`config.mk`:
```
export PLATFORM = ihp-sg13g2
export DESIGN_NAME = score_keeper
export DESIGN_NICKNAME = d
export VERILOG_FILES = /design/src/rtl/score_keeper_pkg.sv /design/src/rtl/score_keeper_goal_detect.sv /design/src/rtl/score_keeper.sv
export SDC_FILE = /design/constraint.sdc
export NUM_CORES = 1
export LEC_CHECK = 0
export ABC_AREA = 1
export BUFFER_PORTS_ARGS = -buffer_cell sg13g2_buf_2
export CORE_AREA = 20 20 120 123
export DETAILED_ROUTE_END_ITERATION = 7
export DIE_AREA = 0 0 140 143
export PLACE_DENSITY = 0.65
export SLEW_MARGIN = 20
export SYNTH_ARGS = -nofsm -noshare
export SYNTH_HDL_FRONTEND = slang
export SYNTH_SLANG_ARGS = --single-unit
```
`constraint.sdc`:
```
create_clock -name clk -period 2.4 [get_ports clk]
set_input_delay 0.24 -clock clk [delete_from_list [all_inputs] [get_ports clk]]
set_output_delay 0.24 -clock clk [all_outputs]
set_load 0.02 [all_outputs]
```
`src/rtl/score_keeper_pkg.sv`:
```
// Shared pong constants: field/ball/paddle geometry used by ball stage, renderer and scoring,
// plus the score_keeper state encoding.
package score_keeper_pkg;
  localparam int H_ACTIVE   = 640;
  localparam int V_ACTIVE   = 480;
  localparam int BALL_SIZE  = 8;
  localparam int PADDLE_W   = 8;
  localparam int PADDLE_H   = 64;
  localparam int PADDLE_X_L = 16;
  localparam int PADDLE_X_R = H_ACTIVE - 16 - PADDLE_W;

  typedef enum logic [1:0] {
    IDLE      = 2'd0,
    PLAY      = 2'd1,
    PAUSE     = 2'd2,
    GAME_OVER = 2'd3
  } state_t;
endpackage

```
`src/rtl/score_keeper_goal_detect.sv`:
```
// Edge-goal detection with a re-arm latch: one goal per edge visit, re-armed only when
// the ball is back at centre. Combinational goal outputs, registered armed flag.
module goal_detect #(
  parameter int H_ACTIVE     = 640,
  parameter int LEFT_GOAL_X  = 1,
  parameter int RIGHT_GOAL_X = 637
) (
  input  logic       clk,
  input  logic       reset,
  input  logic [9:0] ball_x,
  input  logic       accept,
  output logic       goal_l,
  output logic       goal_r
);
  localparam logic [9:0] CENTRE_X = 10'(H_ACTIVE / 2);
  localparam logic [9:0] LEFT_X   = 10'(LEFT_GOAL_X);
  localparam logic [9:0] RIGHT_X  = 10'(RIGHT_GOAL_X);

  logic armed;

  assign goal_l = armed && (ball_x <= LEFT_X);
  assign goal_r = armed && (ball_x >= RIGHT_X);

  // A centre position can never be a goal, so clear and set never collide.
  always_ff @(posedge clk or posedge reset) begin
    if (reset) begin
      armed <= 1'b1;
    end else if (accept) begin
      armed <= 1'b0;
    end else if (ball_x == CENTRE_X) begin
      armed <= 1'b1;
    end
  end
endmodule

```
`src/rtl/score_keeper.sv`:
```
// Pong scoring: goal detection, score counters and IDLE/PLAY/PAUSE/GAME_OVER control.
// Goal to score/pulse/ball_enable change is one cycle; all outputs are registered.
module score_keeper #(
  parameter int H_ACTIVE     = score_keeper_pkg::H_ACTIVE,
  parameter int LEFT_GOAL_X  = 1,
  parameter int RIGHT_GOAL_X = 637,
  parameter int WIN_SCORE    = 7,
  parameter int PAUSE_CYCLES = 50_000_000
) (
  input  logic       clk,
  input  logic       reset,
  input  logic [9:0] ball_x,
  input  logic       start,
  output logic       ball_enable,
  output logic [3:0] p1_score,
  output logic [3:0] p2_score,
  output logic       point_p1,
  output logic       point_p2,
  output logic       game_over,
  output logic       winner
);
  import score_keeper_pkg::*;

  localparam int         CNT_W    = (PAUSE_CYCLES > 1) ? $clog2(PAUSE_CYCLES) : 1;
  localparam logic [CNT_W-1:0] CNT_LAST = CNT_W'(PAUSE_CYCLES - 1);
  localparam logic [3:0] WIN      = 4'(WIN_SCORE);

  state_t           state;
  logic [CNT_W-1:0] pause_cnt;
  logic             start_d;
  logic             start_rise;
  logic             goal_l;
  logic             goal_r;
  logic             accept;

  assign start_rise = start && !start_d;
  assign accept     = (state == PLAY) && (goal_l || goal_r);

  goal_detect #(
    .H_ACTIVE    (H_ACTIVE),
    .LEFT_GOAL_X (LEFT_GOAL_X),
    .RIGHT_GOAL_X(RIGHT_GOAL_X)
  ) u_goal_detect (
    .clk   (clk),
    .reset (reset),
    .ball_x(ball_x),
    .accept(accept),
    .goal_l(goal_l),
    .goal_r(goal_r)
  );

  always_ff @(posedge clk or posedge reset) begin
    if (reset) begin
      state       <= IDLE;
      pause_cnt   <= '0;
      start_d     <= 1'b0;
      ball_enable <= 1'b0;
      p1_score    <= 4'd0;
      p2_score    <= 4'd0;
      point_p1    <= 1'b0;
      point_p2    <= 1'b0;
      game_over   <= 1'b0;
      winner      <= 1'b0;
    end else begin
      start_d  <= start;
      point_p1 <= 1'b0;
      point_p2 <= 1'b0;
      case (state)
        IDLE: begin
          if (start_rise) begin
            state       <= PLAY;
            ball_enable <= 1'b1;
          end
        end
        PLAY: begin
          // Left goal takes priority should the two goal windows ever overlap.
          if (goal_l || goal_r) begin
            ball_enable <= 1'b0;
            if (goal_l) begin
              p2_score <= p2_score + 4'd1;
              point_p2 <= 1'b1;
            end else begin
              p1_score <= p1_score + 4'd1;
              point_p1 <= 1'b1;
            end
            if ((goal_l ? p2_score : p1_score) + 4'd1 == WIN) begin
              state     <= GAME_OVER;
              game_over <= 1'b1;
              winner    <= goal_l;
            end else begin
              state     <= PAUSE;
              pause_cnt <= '0;
            end
          end
        end
        PAUSE: begin
          if (pause_cnt == CNT_LAST) begin
            state       <= PLAY;
            ball_enable <= 1'b1;
          end else begin
            pause_cnt <= pause_cnt + CNT_W'(1);
          end
        end
        GAME_OVER: begin
          if (start_rise) begin
            state       <= PLAY;
            ball_enable <= 1'b1;
            game_over   <= 1'b0;
            winner      <= 1'b0;
            p1_score    <= 4'd0;
            p2_score    <= 4'd0;
          end
        end
        default: state <= IDLE;
      endcase
    end
  end
endmodule

```
`ihp-sg13g2_excerpts/config.mk`:
```
# From ihp-sg13g2/config.mk (excerpt)
# A value set with ?= is a default, which the design's own settings replace.
export DONT_USE_CELLS += \
sg13g2_lgcp_1 \
sg13g2_sighold \
sg13g2_slgcp_1 \
sg13g2_dfrbp_2
export IO_PLACER_V ?= Metal2
export IO_PLACER_H ?= Metal3
export CORE_MARGIN ?= 17.5
export PLACE_DENSITY ?= 0.65
export MIN_ROUTING_LAYER    ?= Metal2
export MAX_ROUTING_LAYER    ?= Metal5
```
`ihp-sg13g2_excerpts/tech.lef`:
```
# From ihp-sg13g2/lef/sg13g2_tech.lef (excerpt)
LAYER Metal2
  TYPE ROUTING ;
  DIRECTION VERTICAL ;
  PITCH 0.48 ;
  WIDTH 0.20 ;
END Metal2
LAYER Metal3
  TYPE ROUTING ;
  DIRECTION HORIZONTAL ;
  PITCH 0.42 ;
  WIDTH 0.20 ;
END Metal3
LAYER Metal4
  TYPE ROUTING ;
  DIRECTION VERTICAL ;
  PITCH 0.48 ;
  WIDTH 0.20 ;
END Metal4
LAYER Metal5
  TYPE ROUTING ;
  DIRECTION HORIZONTAL ;
  PITCH 0.42 ;
  WIDTH 0.20 ;
END Metal5
# From ihp-sg13g2/lef/sg13g2_stdcell.lef (excerpt)
SITE CoreSite
  CLASS CORE ;
  SIZE 0.48 BY 3.78 ;
END CoreSite
```
`ihp-sg13g2_excerpts/setRC.tcl`:
```
# From ihp-sg13g2/setRC.tcl (excerpt)
# Resistance in kohm and capacitance in pF, per um of wire. Final timing uses extracted values instead.
set_layer_rc -layer Metal2 -resistance 2.53519E-03 -capacitance 1.69121E-04
set_layer_rc -layer Metal3 -resistance 1.54329E-03 -capacitance 1.82832E-04
set_layer_rc -layer Metal4 -resistance 6.31424E-04 -capacitance 1.66454E-04
set_layer_rc -layer Metal5 -resistance 6.84051E-04 -capacitance 8.57431E-05
set_wire_rc -signal -resistance 2.07259E-03 -capacitance 1.73072E-04
set_wire_rc -clock -resistance 2.48603E-03 -capacitance 1.44812E-04
```
`ihp-sg13g2_excerpts/cells.lib`:
```
/* Parts of the Liberty data used for synthesis and timing (excerpt, values as in the source). It
   holds, for a selection of cell families, the type with the most total area after synthesis of the
   first run. It also covers part of the worst setup path after synthesis of the first run. Delay
   tables are given for some arcs of that path, cut to the rows and columns near its slews and
   loads. Everything else is left out. */
/* ihp-sg13g2/lib/sg13g2_stdcell_typ_1p20V_25C.lib */
library (sg13g2_stdcell_typ_1p20V_25C) {
  delay_model : table_lookup;
  capacitive_load_unit (1,pf);
  leakage_power_unit : "1pW";
  time_unit : "1ns";
  voltage_unit : "1V";
  nom_temperature : 25;
  nom_voltage : 1.2;
  operating_conditions (sg13g2_stdcell_typ_1p20V_25C) {
    process : 1;
    temperature : 25;
    voltage : 1.2;
  }
  lu_table_template (TIMING_DELAY_7x7ds1) {
    variable_1 : input_net_transition;
    variable_2 : total_output_net_capacitance;
  }
  cell (sg13g2_dfrbpq_1) {
    area : 48.9888;
    cell_leakage_power : 510.516;
    pin (Q) {
      direction : "output";
      function : "IQ";
    }
    pin (CLK) {
      direction : "input";
      capacitance : 0.00276968;
      rise_capacitance : 0.00296935;
      fall_capacitance : 0.00253673;
    }
    pin (D) {
      direction : "input";
      capacitance : 0.00141962;
      rise_capacitance : 0.00140953;
      fall_capacitance : 0.00142972;
    }
    pin (RESET_B) {
      direction : "input";
      capacitance : 0.00508666;
      rise_capacitance : 0.00509659;
      fall_capacitance : 0.00507838;
    }
    ff (IQ,IQN) {
      clear : "RESET_B'";
      clocked_on : "CLK";
      next_state : "D";
    }
  }
  cell (sg13g2_inv_1) {
    area : 5.4432;
    cell_leakage_power : 63.0032;
    pin (Y) {
      direction : "output";
      function : "!(A)";
    }
    pin (A) {
      direction : "input";
      capacitance : 0.00286745;
      rise_capacitance : 0.0029192;
      fall_capacitance : 0.00281571;
    }
  }
  cell (sg13g2_nand2_1) {
    area : 7.2576;
    cell_leakage_power : 81.2456;
    pin (Y) {
      direction : "output";
      function : "!(A*B)";
    }
    pin (A) {
      direction : "input";
      capacitance : 0.00288593;
      rise_capacitance : 0.00292764;
      fall_capacitance : 0.00284422;
    }
    pin (B) {
      direction : "input";
      capacitance : 0.00297812;
      rise_capacitance : 0.00309603;
      fall_capacitance : 0.0028602;
    }
  }
  cell (sg13g2_nand2_2) {
    area : 10.8864;
    pin (Y) {
      direction : "output";
      function : "!(A*B)";
      timing () {
        related_pin : "B";
        timing_sense : negative_unate;
        timing_type : combinational;
        cell_fall (TIMING_DELAY_7x7ds1) {
          index_1 ("0.0186, 0.0966, 0.174");
          index_2 ("0.001, 0.0468");
          values ( \
            "0.0335398, 0.133185", \
            "0.0573555, 0.170153", \
            "0.0707263, 0.201703" \
          );
        }
      }
    }
    pin (A) {
      direction : "input";
      capacitance : 0.00559162;
      rise_capacitance : 0.00568422;
      fall_capacitance : 0.00549903;
    }
    pin (B) {
      direction : "input";
      capacitance : 0.00571313;
      rise_capacitance : 0.00595231;
      fall_capacitance : 0.00547395;
    }
  }
  cell (sg13g2_nand3_1) {
    area : 9.072;
    pin (Y) {
      direction : "output";
      function : "!(A*B*C)";
      timing () {
        related_pin : "A";
        timing_sense : negative_unate;
        timing_type : combinational;
        cell_fall (TIMING_DELAY_7x7ds1) {
          index_1 ("0.174, 0.3294");
          index_2 ("0.001, 0.0234");
          values ( \
            "0.0856332, 0.252329", \
            "0.108146, 0.311207" \
          );
        }
      }
    }
    pin (A) {
      direction : "input";
      capacitance : 0.00287977;
      rise_capacitance : 0.00291574;
      fall_capacitance : 0.0028438;
    }
    pin (B) {
      direction : "input";
      capacitance : 0.00300949;
      rise_capacitance : 0.00311491;
      fall_capacitance : 0.00290407;
    }
    pin (C) {
      direction : "input";
      capacitance : 0.00297917;
      rise_capacitance : 0.00310025;
      fall_capacitance : 0.00285809;
    }
  }
  cell (sg13g2_nor2_1) {
    area : 7.2576;
    cell_leakage_power : 82.9235;
    pin (Y) {
      direction : "output";
      function : "!(A+B)";
    }
    pin (A) {
      direction : "input";
      capacitance : 0.00304068;
      rise_capacitance : 0.00301218;
      fall_capacitance : 0.00306918;
    }
    pin (B) {
      direction : "input";
      capacitance : 0.00291906;
      rise_capacitance : 0.00299277;
      fall_capacitance : 0.00284534;
    }
  }
  cell (sg13g2_nor2_2) {
    area : 10.8864;
    pin (Y) {
      direction : "output";
      function : "!(A+B)";
      timing () {
        related_pin : "B";
        timing_sense : negative_unate;
        timing_type : combinational;
        cell_rise (TIMING_DELAY_7x7ds1) {
          index_1 ("0.0186, 0.0966");
          index_2 ("0.001, 0.0234");
          values ( \
            "0.0310609, 0.0993172", \
            "0.0515849, 0.133242" \
          );
        }
      }
    }
    pin (A) {
      direction : "input";
      capacitance : 0.00580332;
      rise_capacitance : 0.0057576;
      fall_capacitance : 0.00584904;
    }
    pin (B) {
      direction : "input";
      capacitance : 0.00560432;
      rise_capacitance : 0.00575112;
      fall_capacitance : 0.00545751;
    }
  }
  cell (sg13g2_nor2b_1) {
    area : 9.072;
    pin (Y) {
      direction : "output";
      function : "!(A+!B_N)";
      timing () {
        related_pin : "A";
        timing_sense : negative_unate;
        timing_type : combinational;
        cell_rise (TIMING_DELAY_7x7ds1) {
          index_1 ("0.0186, 0.0966");
          index_2 ("0.001, 0.0234");
          values ( \
            "0.035322, 0.168088", \
            "0.0582541, 0.20336" \
          );
        }
      }
    }
    pin (A) {
      direction : "input";
      capacitance : 0.00292348;
      rise_capacitance : 0.00299738;
      fall_capacitance : 0.00284958;
    }
    pin (B_N) {
      direction : "input";
      capacitance : 0.00226593;
      rise_capacitance : 0.00229613;
      fall_capacitance : 0.00223574;
    }
  }
  cell (sg13g2_nor3_2) {
    area : 16.3296;
    pin (Y) {
      direction : "output";
      function : "!(A+B+C)";
      timing () {
        related_pin : "C";
        timing_sense : negative_unate;
        timing_type : combinational;
        cell_rise (TIMING_DELAY_7x7ds1) {
          index_1 ("0.0186, 0.0966, 0.174, 0.3294");
          index_2 ("0.001, 0.0468, 0.078");
          values ( \
            "0.0462979, 0.253526, 0.390759", \
            "0.0695274, 0.282839, 0.420789", \
            "0.0837911, 0.313448, 0.451341", \
            "0.103388, 0.372808, 0.514885" \
          );
        }
      }
    }
    pin (A) {
      direction : "input";
      capacitance : 0.00575969;
      rise_capacitance : 0.00569391;
      fall_capacitance : 0.00582547;
    }
    pin (B) {
      direction : "input";
      capacitance : 0.0057518;
      rise_capacitance : 0.00575015;
      fall_capacitance : 0.00575344;
    }
    pin (C) {
      direction : "input";
      capacitance : 0.00557185;
      rise_capacitance : 0.00574315;
      fall_capacitance : 0.00540054;
    }
  }
}
```
### Cells and area after synthesis of the first run, for the excerpt's cell types

Cells by type
* dfrbpq_1: number 43, area 2106.5 sq um
* nor2_1: number 40, area 290.3 sq um
* inv_1: number 51, area 277.6 sq um
* nand2_1: number 38, area 275.8 sq um
* nand3_1: number 14, area 127.0 sq um
* nor2_2: number 9, area 98.0 sq um
* nor2b_1: number 7, area 63.5 sq um
* nand2_2: number 4, area 43.5 sq um
* nor3_2: number 2, area 32.7 sq um
* types not in the excerpt (14): number 75, area 733.0 sq um
* total: number 283, area 4047.9 sq um

### Worst setup path after synthesis of the first run, arc by arc

No wires, ideal clock.

* path type: input port to flip-flop
* arrival at the input port: 0.2400 ns

Arc by arc
* nand2b_2: pins A_N to Y, edges fall to fall, input slew 0.0000 ns, load capacitance 0.0085 pF, cell delay 0.0921 ns
* nor2_2: pins B to Y, edges fall to rise, input slew 0.0409 ns, load capacitance 0.0122 pF, cell delay 0.0730 ns
* nand2_2: pins B to Y, edges rise to fall, input slew 0.0709 ns, load capacitance 0.0057 pF, cell delay 0.0606 ns
* nand2_1: pins A to Y, edges fall to rise, input slew 0.0387 ns, load capacitance 0.0083 pF, cell delay 0.0508 ns
* nor2_2: pins A to Y, edges rise to fall, input slew 0.0534 ns, load capacitance 0.0117 pF, cell delay 0.0514 ns
* nor2_2: pins A to Y, edges fall to rise, input slew 0.0364 ns, load capacitance 0.0091 pF, cell delay 0.0694 ns
* nand3_1: pins B to Y, edges rise to fall, input slew 0.0599 ns, load capacitance 0.0111 pF, cell delay 0.1299 ns
* nor3_2: pins C to Y, edges fall to rise, input slew 0.1174 ns, load capacitance 0.0228 pF, cell delay 0.1771 ns
* nand3_1: pins A to Y, edges rise to fall, input slew 0.1855 ns, load capacitance 0.0057 pF, cell delay 0.1227 ns
* nand2_1: pins A to Y, edges fall to rise, input slew 0.0977 ns, load capacitance 0.0029 pF, cell delay 0.0513 ns
* nand2_1: pins A to Y, edges rise to fall, input slew 0.0388 ns, load capacitance 0.0028 pF, cell delay 0.0442 ns
* nor2b_1: pins A to Y, edges fall to rise, input slew 0.0350 ns, load capacitance 0.0014 pF, cell delay 0.0426 ns

* arrival time: 1.2050 ns
* required time: 2.2797 ns
* path slack: 1.0746 ns

==> metrics.md, run 1 <==
| Metric | Value |
|---|---|
| Post-DR vias/cell | `5.643` |
| Leakage | `345.3 nW` |
| # DRC | `0` |
| Status | `completed` |
| Seq/Total Area, Yosys | `0.5204` |
| Die area | `20,020 µm²` |
| Crit-path max FO | `8` |
| Post-synth top cells | `inv_1 (51), dfrbpq_1 (43), nor2_1 (40)` |
| Tmin final | `1.602 ns` |
| RSZ-0062 raised after global routing | `no` |
| Setup TNS | `0 ns` |
| Final core occ | `0.4560` |
| Crit path buf inv count | `0` |
| CORE AREA | `9812 µm²` |
| Worst Tran Pin Value | `0.2961 ns` |
| Post-synthesis net count | `296` |
| Hold Fails Final Rpt | `0` |
| Ys flop type | `dfrbpq_1` |
| Initial Util | `0.4125` |
| Num Clock Sinks | `43` |
| Fin. max-slew vios | `0` |
| Post-synthesis cell area | `4048 µm²` |
| Startpoint class of the critical path | `flip-flop` |
| Non-Filler Instances | `328` |
| Peak Freq | `624.3 MHz` |
| Pre-CTS setup slack | `0.7109 ns` |
| Vias in the first global route | `1,899` |
| Crit path kind | `reg2reg` |
| Post-synthesis cell count | `283` |
| Critical path cell sequence | `nand2_1 -> nor2_2 -> nand2b_2 -> nor2_2 -> nand2_2 -> nor2_1 -> nand3_1 -> nor3_2 -> nand3_1 -> nand2_1 -> nand2_1 -> nor2b_1` |
| Antenna viol nets, final | `0` |
| Synth warn | `1` |
| Max Cap Viol | `0` |
| Post-layout worst setup margin | `0.7981 ns` |
| Data required, critical path | `2.51 ns` |
| N_diodes | `0` |
| Storage cell area | `2107 µm²` |
| Routability cong. | `0.4833` |
| Post-CTS Resized | `0` |
| Pre-antenna DRT Iters | `4` |
| Tap Count | `0` |
| Skew final | `0.004378 ns` |
| Clock slew at reported path FFs | `0.04 ns` |
| CP top delay family | `simple AND/OR/NAND/NOR gates` |
| Slack of the worst reg-to-reg path | `0.80 ns` |
| Slew HR | `0.8819` |
| Chip Height | `143 µm` |
| Distinct cells, synth | `23` |
| Worst min path class | `in2reg` |
| Fin crit share | `0.6675` |
| I/O pins | `26` |
| Critical path depth | `12` |
| Largest net degree at the start of global routing | `9` |
| Synth top area share | `0.5204` |
| Share of cells above drive strength 1 | `0.1616` |
| Final setup violation count | `0` |
| Per-cell routed wire length | `19.80 µm` |
| Maximum vdd drop | `0.003892 V` |
| Cts bufs inserted | `9` |
| Via Count | `1,851` |
| Post-CTS Setup Inserts | `0` |
| Max clock buf depth | `2` |
| Die X | `140 µm` |
| DRT iter0 DRCs | `79` |
| CTS tree | `built` |
| CP dominant cell by count | `nand2_1` |
| Row count | `26` |
| #FFs+latches synth | `43` |
| Nets | `338` |
| Area delta synth->final | `10.53%` |
| Synth area leaders | `dfrbpq_1 (52%), nor2_1 (7.2%), inv_1 (6.9%)` |
| PnR Total Power | `1.997 mW` |
| First-pass GRT wire length | `10.65 mm` |
| Max-fanout violation count | `0` |
| Synth area leader | `dfrbpq_1` |
| CP max stage delay | `0.25 ns` |
| Footprint of the multi-input gates | `1647 µm²` |
| Crit path max-delay cell type | `nor3_2` |
| GRT Resource Usage Total | `0.04783` |
| Most frequent cell after synthesis | `inv_1` |
| Total placed cells including tap cells | `314` |
| Crit path DAT | `1.71 ns` |
| Mapped Avg Cell Area | `14.30 µm²` |
| Dpl hpwl | `5.087 mm` |
| R2R cell count | `12` |
| PwrDens | `446.4 nW/µm²` |
| Critical path endpoint category | `flip-flop` |
| Hold path cells | `1` |
| IO buf count | `25` |
| Hold bufs inserted after CTS | `0` |
| Fillcell total | `622` |
| Initial antenna violation count | `0` |
| Worst-Skew Late Latency | `0.23 ns` |
| CTS H-tree depth | `3` |
| Post-Route WL | `6.495 mm` |
| Root Buffer Master | `buf_4` |
| Grt ovf | `0` |
final cells by class:
| type | count | area share |
|---|---|---|
| Timing Repair Buffer | 33 | 0.06367 |
| Clock buffer | 9 | 0.02920 |
| Multi-Input combinational cell | 187 | 0.3682 |
| Inverter | 51 | 0.06204 |
| Clock inverter | 5 | 0.006083 |
| Sequential cell | 43 | 0.4708 |
where the power goes:
part / switching, mW / internal [mW] / total [mW]
sequential: 0.0616 / 1.15 / 1.21
clock: 0.159 / 0.144 / 0.304
combinational: 0.323 / 0.164 / 0.487
total: 0.543 / 1.45 / 2.00
cell families (layout without fill, tap and decap cells):
group,after synthesis,count (layout),synth area share
compound gates,30,30,0.06723
xor+xnor,1,1,0.003586
buf+inv,53,98,0.07261
flops,43,43,0.5204
simple gates,156,156,0.3362
routing by layer:
| layer | GRT usage | vias to the layer above | wire length (µm) |
|---|---|---|---|
| Metal3 | 0.07344 | 31 | 2810 |
| Metal4 | 0 | 0 | 162 |
| Metal1 | - | 1024 | - |
| Metal5 | 0 | - | 0 |
| Metal2 | 0.1250 | 796 | 3521 |
cells in the final DEF (no fill, tap or decap), types with 7 or more instances in the layout:
| master | netlist | routed |
|---|---|---|
| a21oi_1 | 14 | 14 |
| buf_1 | 1 | 8 |
| buf_2 | 1 | 25 |
| buf_4 | 0 | 9 |
| dfrbpq_1 | 43 | 43 |
| inv_1 | 51 | 56 |
| nand2_1 | 38 | 38 |
| nand3_1 | 14 | 14 |
| nor2_1 | 40 | 40 |
| nor2_2 | 9 | 9 |
| nor2b_1 | 7 | 7 |
| nor3_1 | 22 | 22 |
| o21ai_1 | 16 | 16 |
metrics by stage:
stage,hold slack [ns],cell area (µm²)
final,0.1025,4474
after global routing,0.07948,4474
after CTS,0.09433,4474
after detailed placement,0.2913,4316
after global placement,0.2888,4316
after floorplan,0.2722,4048
registers in the layout, summed over array words and instances, names as in the netlist:
signal               count
point_p1                 1
point_p2                 1
winner                   1
start_d                  1
game_over                1
u_goal_detect.armed      1
ball_enable              1
p2_score                 4
pause_cnt               26
state                    2
p1_score                 4
path summary, 6_finish.rpt:
check / from / to
setup / recovery: pause_cnt[0] / pause_cnt[24]
hold / removal: start / start_d
setup reg to reg: pause_cnt[0] / pause_cnt[24]
hold reg to reg: game_over / game_over
max in group asynchronous: reset / pause_cnt[10]
min in group asynchronous: reset / pause_cnt[12]
Power figures use the tool's default switching activity.
==> run 2, diff against run 1 <==
clock period = 1.6 ns   (was 2.4 ns; I/O delays follow)
==> metrics.md, run 2 (synthesis results as in run 1) <==
| Metric | Value |
|---|---|
| DRT iter0 DRCs | `98 (+24%)` |
| N_diodes | `0 (unchanged)` |
| RSZ-0062 raised after global routing | `no` |
| Worst min path class | `in2reg` |
| Leakage | `339.2 nW (-1.8%)` |
| GRT Resource Usage Total | `0.04951 (+0.001684)` |
| Max-fanout violation count | `0 (unchanged)` |
| Slew HR | `0.9086 (+0.02670)` |
| # DRC | `0 (unchanged)` |
| PwrDens | `660.8 nW/µm² (+48%)` |
| Non-Filler Instances | `345 (+5.2%)` |
| Antenna viol nets, final | `0 (unchanged)` |
| Crit-path max FO | `6 (-2)` |
| Worst-Skew Late Latency | `0.23 ns (about the same)` |
| Via Count | `1,916 (+3.5%)` |
| Chip Height | `143 µm (unchanged)` |
| Area post-placement | `4362 µm² (+1.1%)` |
| Fillcell total | `601 (-3.4%)` |
| Crit path max-delay cell type | `dfrbpq_1` |
| Status | `completed` |
| Top reg by flops | `pause_cnt` |
| Most frequent cells in the layout | `inv_1 (56), dfrbpq_1 (41), nor2_1 (40)` |
| CTS tree | `built` |
| Data required, critical path | `1.71 ns (-0.80 ns)` |
| Commonest non-fill, non-tap cell in the layout | `inv_1` |
| CORE AREA | `9812 µm² (unchanged)` |
| Critical path cell sequence | `nor2_2 -> nand2_2 -> nor2b_2 -> nand2_2 -> nand3_1 -> nand2_1 -> nor2_2 -> nand3_1 -> nor3_2 -> buf_2 -> nand2_1 -> inv_1 -> a21oi_1 -> nor2_1` |
| CTS H-tree depth | `3 (unchanged)` |
| Max Cap Viol | `0 (unchanged)` |
| Vias in the first global route | `1,909 (+0.53%)` |
| Crit path kind | `reg2reg` |
| Max clock buf depth | `2 (unchanged)` |
| Per-cell routed wire length | `19.54 µm (-1.3%)` |
| Critical path endpoint category | `flip-flop` |
| Largest net degree at the start of global routing | `9 (unchanged)` |
| Die X | `140 µm (unchanged)` |
| I/O pins | `26 (unchanged)` |
| Cts bufs inserted | `9 (unchanged)` |
| Grt ovf | `0 (unchanged)` |
| Crit path DAT | `1.55 ns (-0.16 ns)` |
| Initial Util | `0.4125 (unchanged)` |
| Footprint of the multi-input gates | `1655 µm² (+0.44%)` |
| Maximum vdd drop | `0.005925 V (+52%)` |
| Nets | `355 (+5.0%)` |
| Initial antenna violation count | `0 (unchanged)` |
| Row count | `26 (unchanged)` |
| CP max stage delay | `0.19 ns (-0.06 ns)` |
| Storage cell area | `2110 µm² (+0.17%)` |
| Num Clock Sinks | `43 (unchanged)` |
| Hold Fails Final Rpt | `0 (unchanged)` |
| PnR Total Power | `3.054 mW (+53%)` |
| Tap Count | `0 (unchanged)` |
| Worst Tran Pin Value | `0.2292 ns (-0.06694 ns)` |
| Area delta synth->final | `14.16%` |
| Root Buffer Master | `buf_4` |
| Peak Freq | `697.4 MHz (+12%)` |
| Top flop regs | `pause_cnt (26), p1_score (4), p2_score (4)` |
| IO buf count | `25 (unchanged)` |
| Final Cell Area | `4621 µm² (+3.3%)` |
| Clock slew at reported path FFs | `0.05 ns (about the same)` |
| Pre-antenna DRT Iters | `4 (unchanged)` |
| First-pass GRT wire length | `10.97 mm (+3.0%)` |
| Share of cells above drive strength 1 | `0.1710 (+0.009429)` |
| Post-DR vias/cell | `5.554 (-1.6%)` |
| Startpoint class of the critical path | `flip-flop` |
| Tmin final | `1.434 ns (-0.1680 ns)` |
| Max reg flops | `26 (unchanged)` |
| Final setup violation count | `0 (unchanged)` |
| Die area | `20,020 µm² (unchanged)` |
| Skew final | `0.004951 ns (+0.0005729 ns)` |
| Fin crit share | `0.8962 (+0.2287)` |
| Post-Route WL | `6.740 mm (+3.8%)` |
| Fin. max-slew vios | `0 (unchanged)` |
| Routability cong. | `0.4846 (+0.27%)` |
| Setup TNS | `0 ns (unchanged)` |
| Total placed cells including tap cells | `320 (+1.9%)` |
| Dpl hpwl | `5.275 mm (+3.7%)` |
-- run 2: cell types whose count changed in the layout (fill, tap and decap cells not counted) --
cell	change
buf_1	+14
buf_2	+2
dfrbpq_1	-2
dfrbpq_2	+2
dlygate4sd3_1	+1
nand2_1	-2
nand2_2	+2
-- run 2: final cells by class --
type | instances | share of cell area
flip-flops and latches | 43 | 0.4566
repair buffers | 50 | 0.09109
clock inverters | 5 | 0.005889
clock buffers | 9 | 0.02827
multi-input cells | 187 | 0.3581
inverters | 51 | 0.06007
-- run 2: metal layers --
metal	wire length, µm	global-route usage
Metal5	0	0
Metal4	141	0
Metal2	3729	0.1288
Metal3	2869	0.07644
-- run 2: repair_timing --
| item | in CTS | in global routing |
|---|---|---|
| endpoints found under the hold margin | 0 | 1 |
| hold buffers | 0 | 1 |
| setup buffers | 0 | 10 |
| endpoints found under the setup margin | 0 | 7 |
| resized for setup | 0 | 4 |
-- run 2: power breakdown --
| group | internal, mW | switching, mW |
|---|---|---|
| Clock | 0.216 | 0.248 |
| Combinational | 0.272 | 0.513 |
| Sequential | 1.72 | 0.0846 |
-- run 2: per-stage QoR --
stage / utilization / setup slack [ns] / hold WS (ns)
6_report: 0.4710 / 0.1661 / 0.2084
5_1_grt: 0.4710 / 0.01194 / 0.2081
4_1_cts: 0.4606 / 0.06419 / 0.004185
3_5_place_dp: 0.4445 / 0.04508 / 0.2566
3_3_place_gp: 0.4445 / 0.1279 / 0.2577
2_1_floorplan: - / 0.3110 / 0.1922
-- run 2: worst max-delay path: cells and delay by family, from the launching register on --
| kind | cells | cell delay, ns |
|---|---|---|
| AO/OA/AOI/OAI | 1 | 0.06 |
| AND/OR/NAND/NOR | 11 | 0.87 |
| buffers and inverters | 2 | 0.20 |
| flip-flops | 1 | 0.19 |
-- run 2: final timing paths --
check / start / slack [ns] / end / cells after the start
max: u_goal_detect.armed / 0.17 / pause_cnt[25] / 14
min in group asynchronous: reset / 0.22 / point_p1 / 2
max reg2reg: u_goal_detect.armed / 0.17 / pause_cnt[25] / 14
min: ball_x[8] / 0.21 / u_goal_detect.armed / 4
max in group asynchronous: reset / 0.90 / pause_cnt[14] / 4
min reg2reg: game_over / 0.30 / game_over / 2
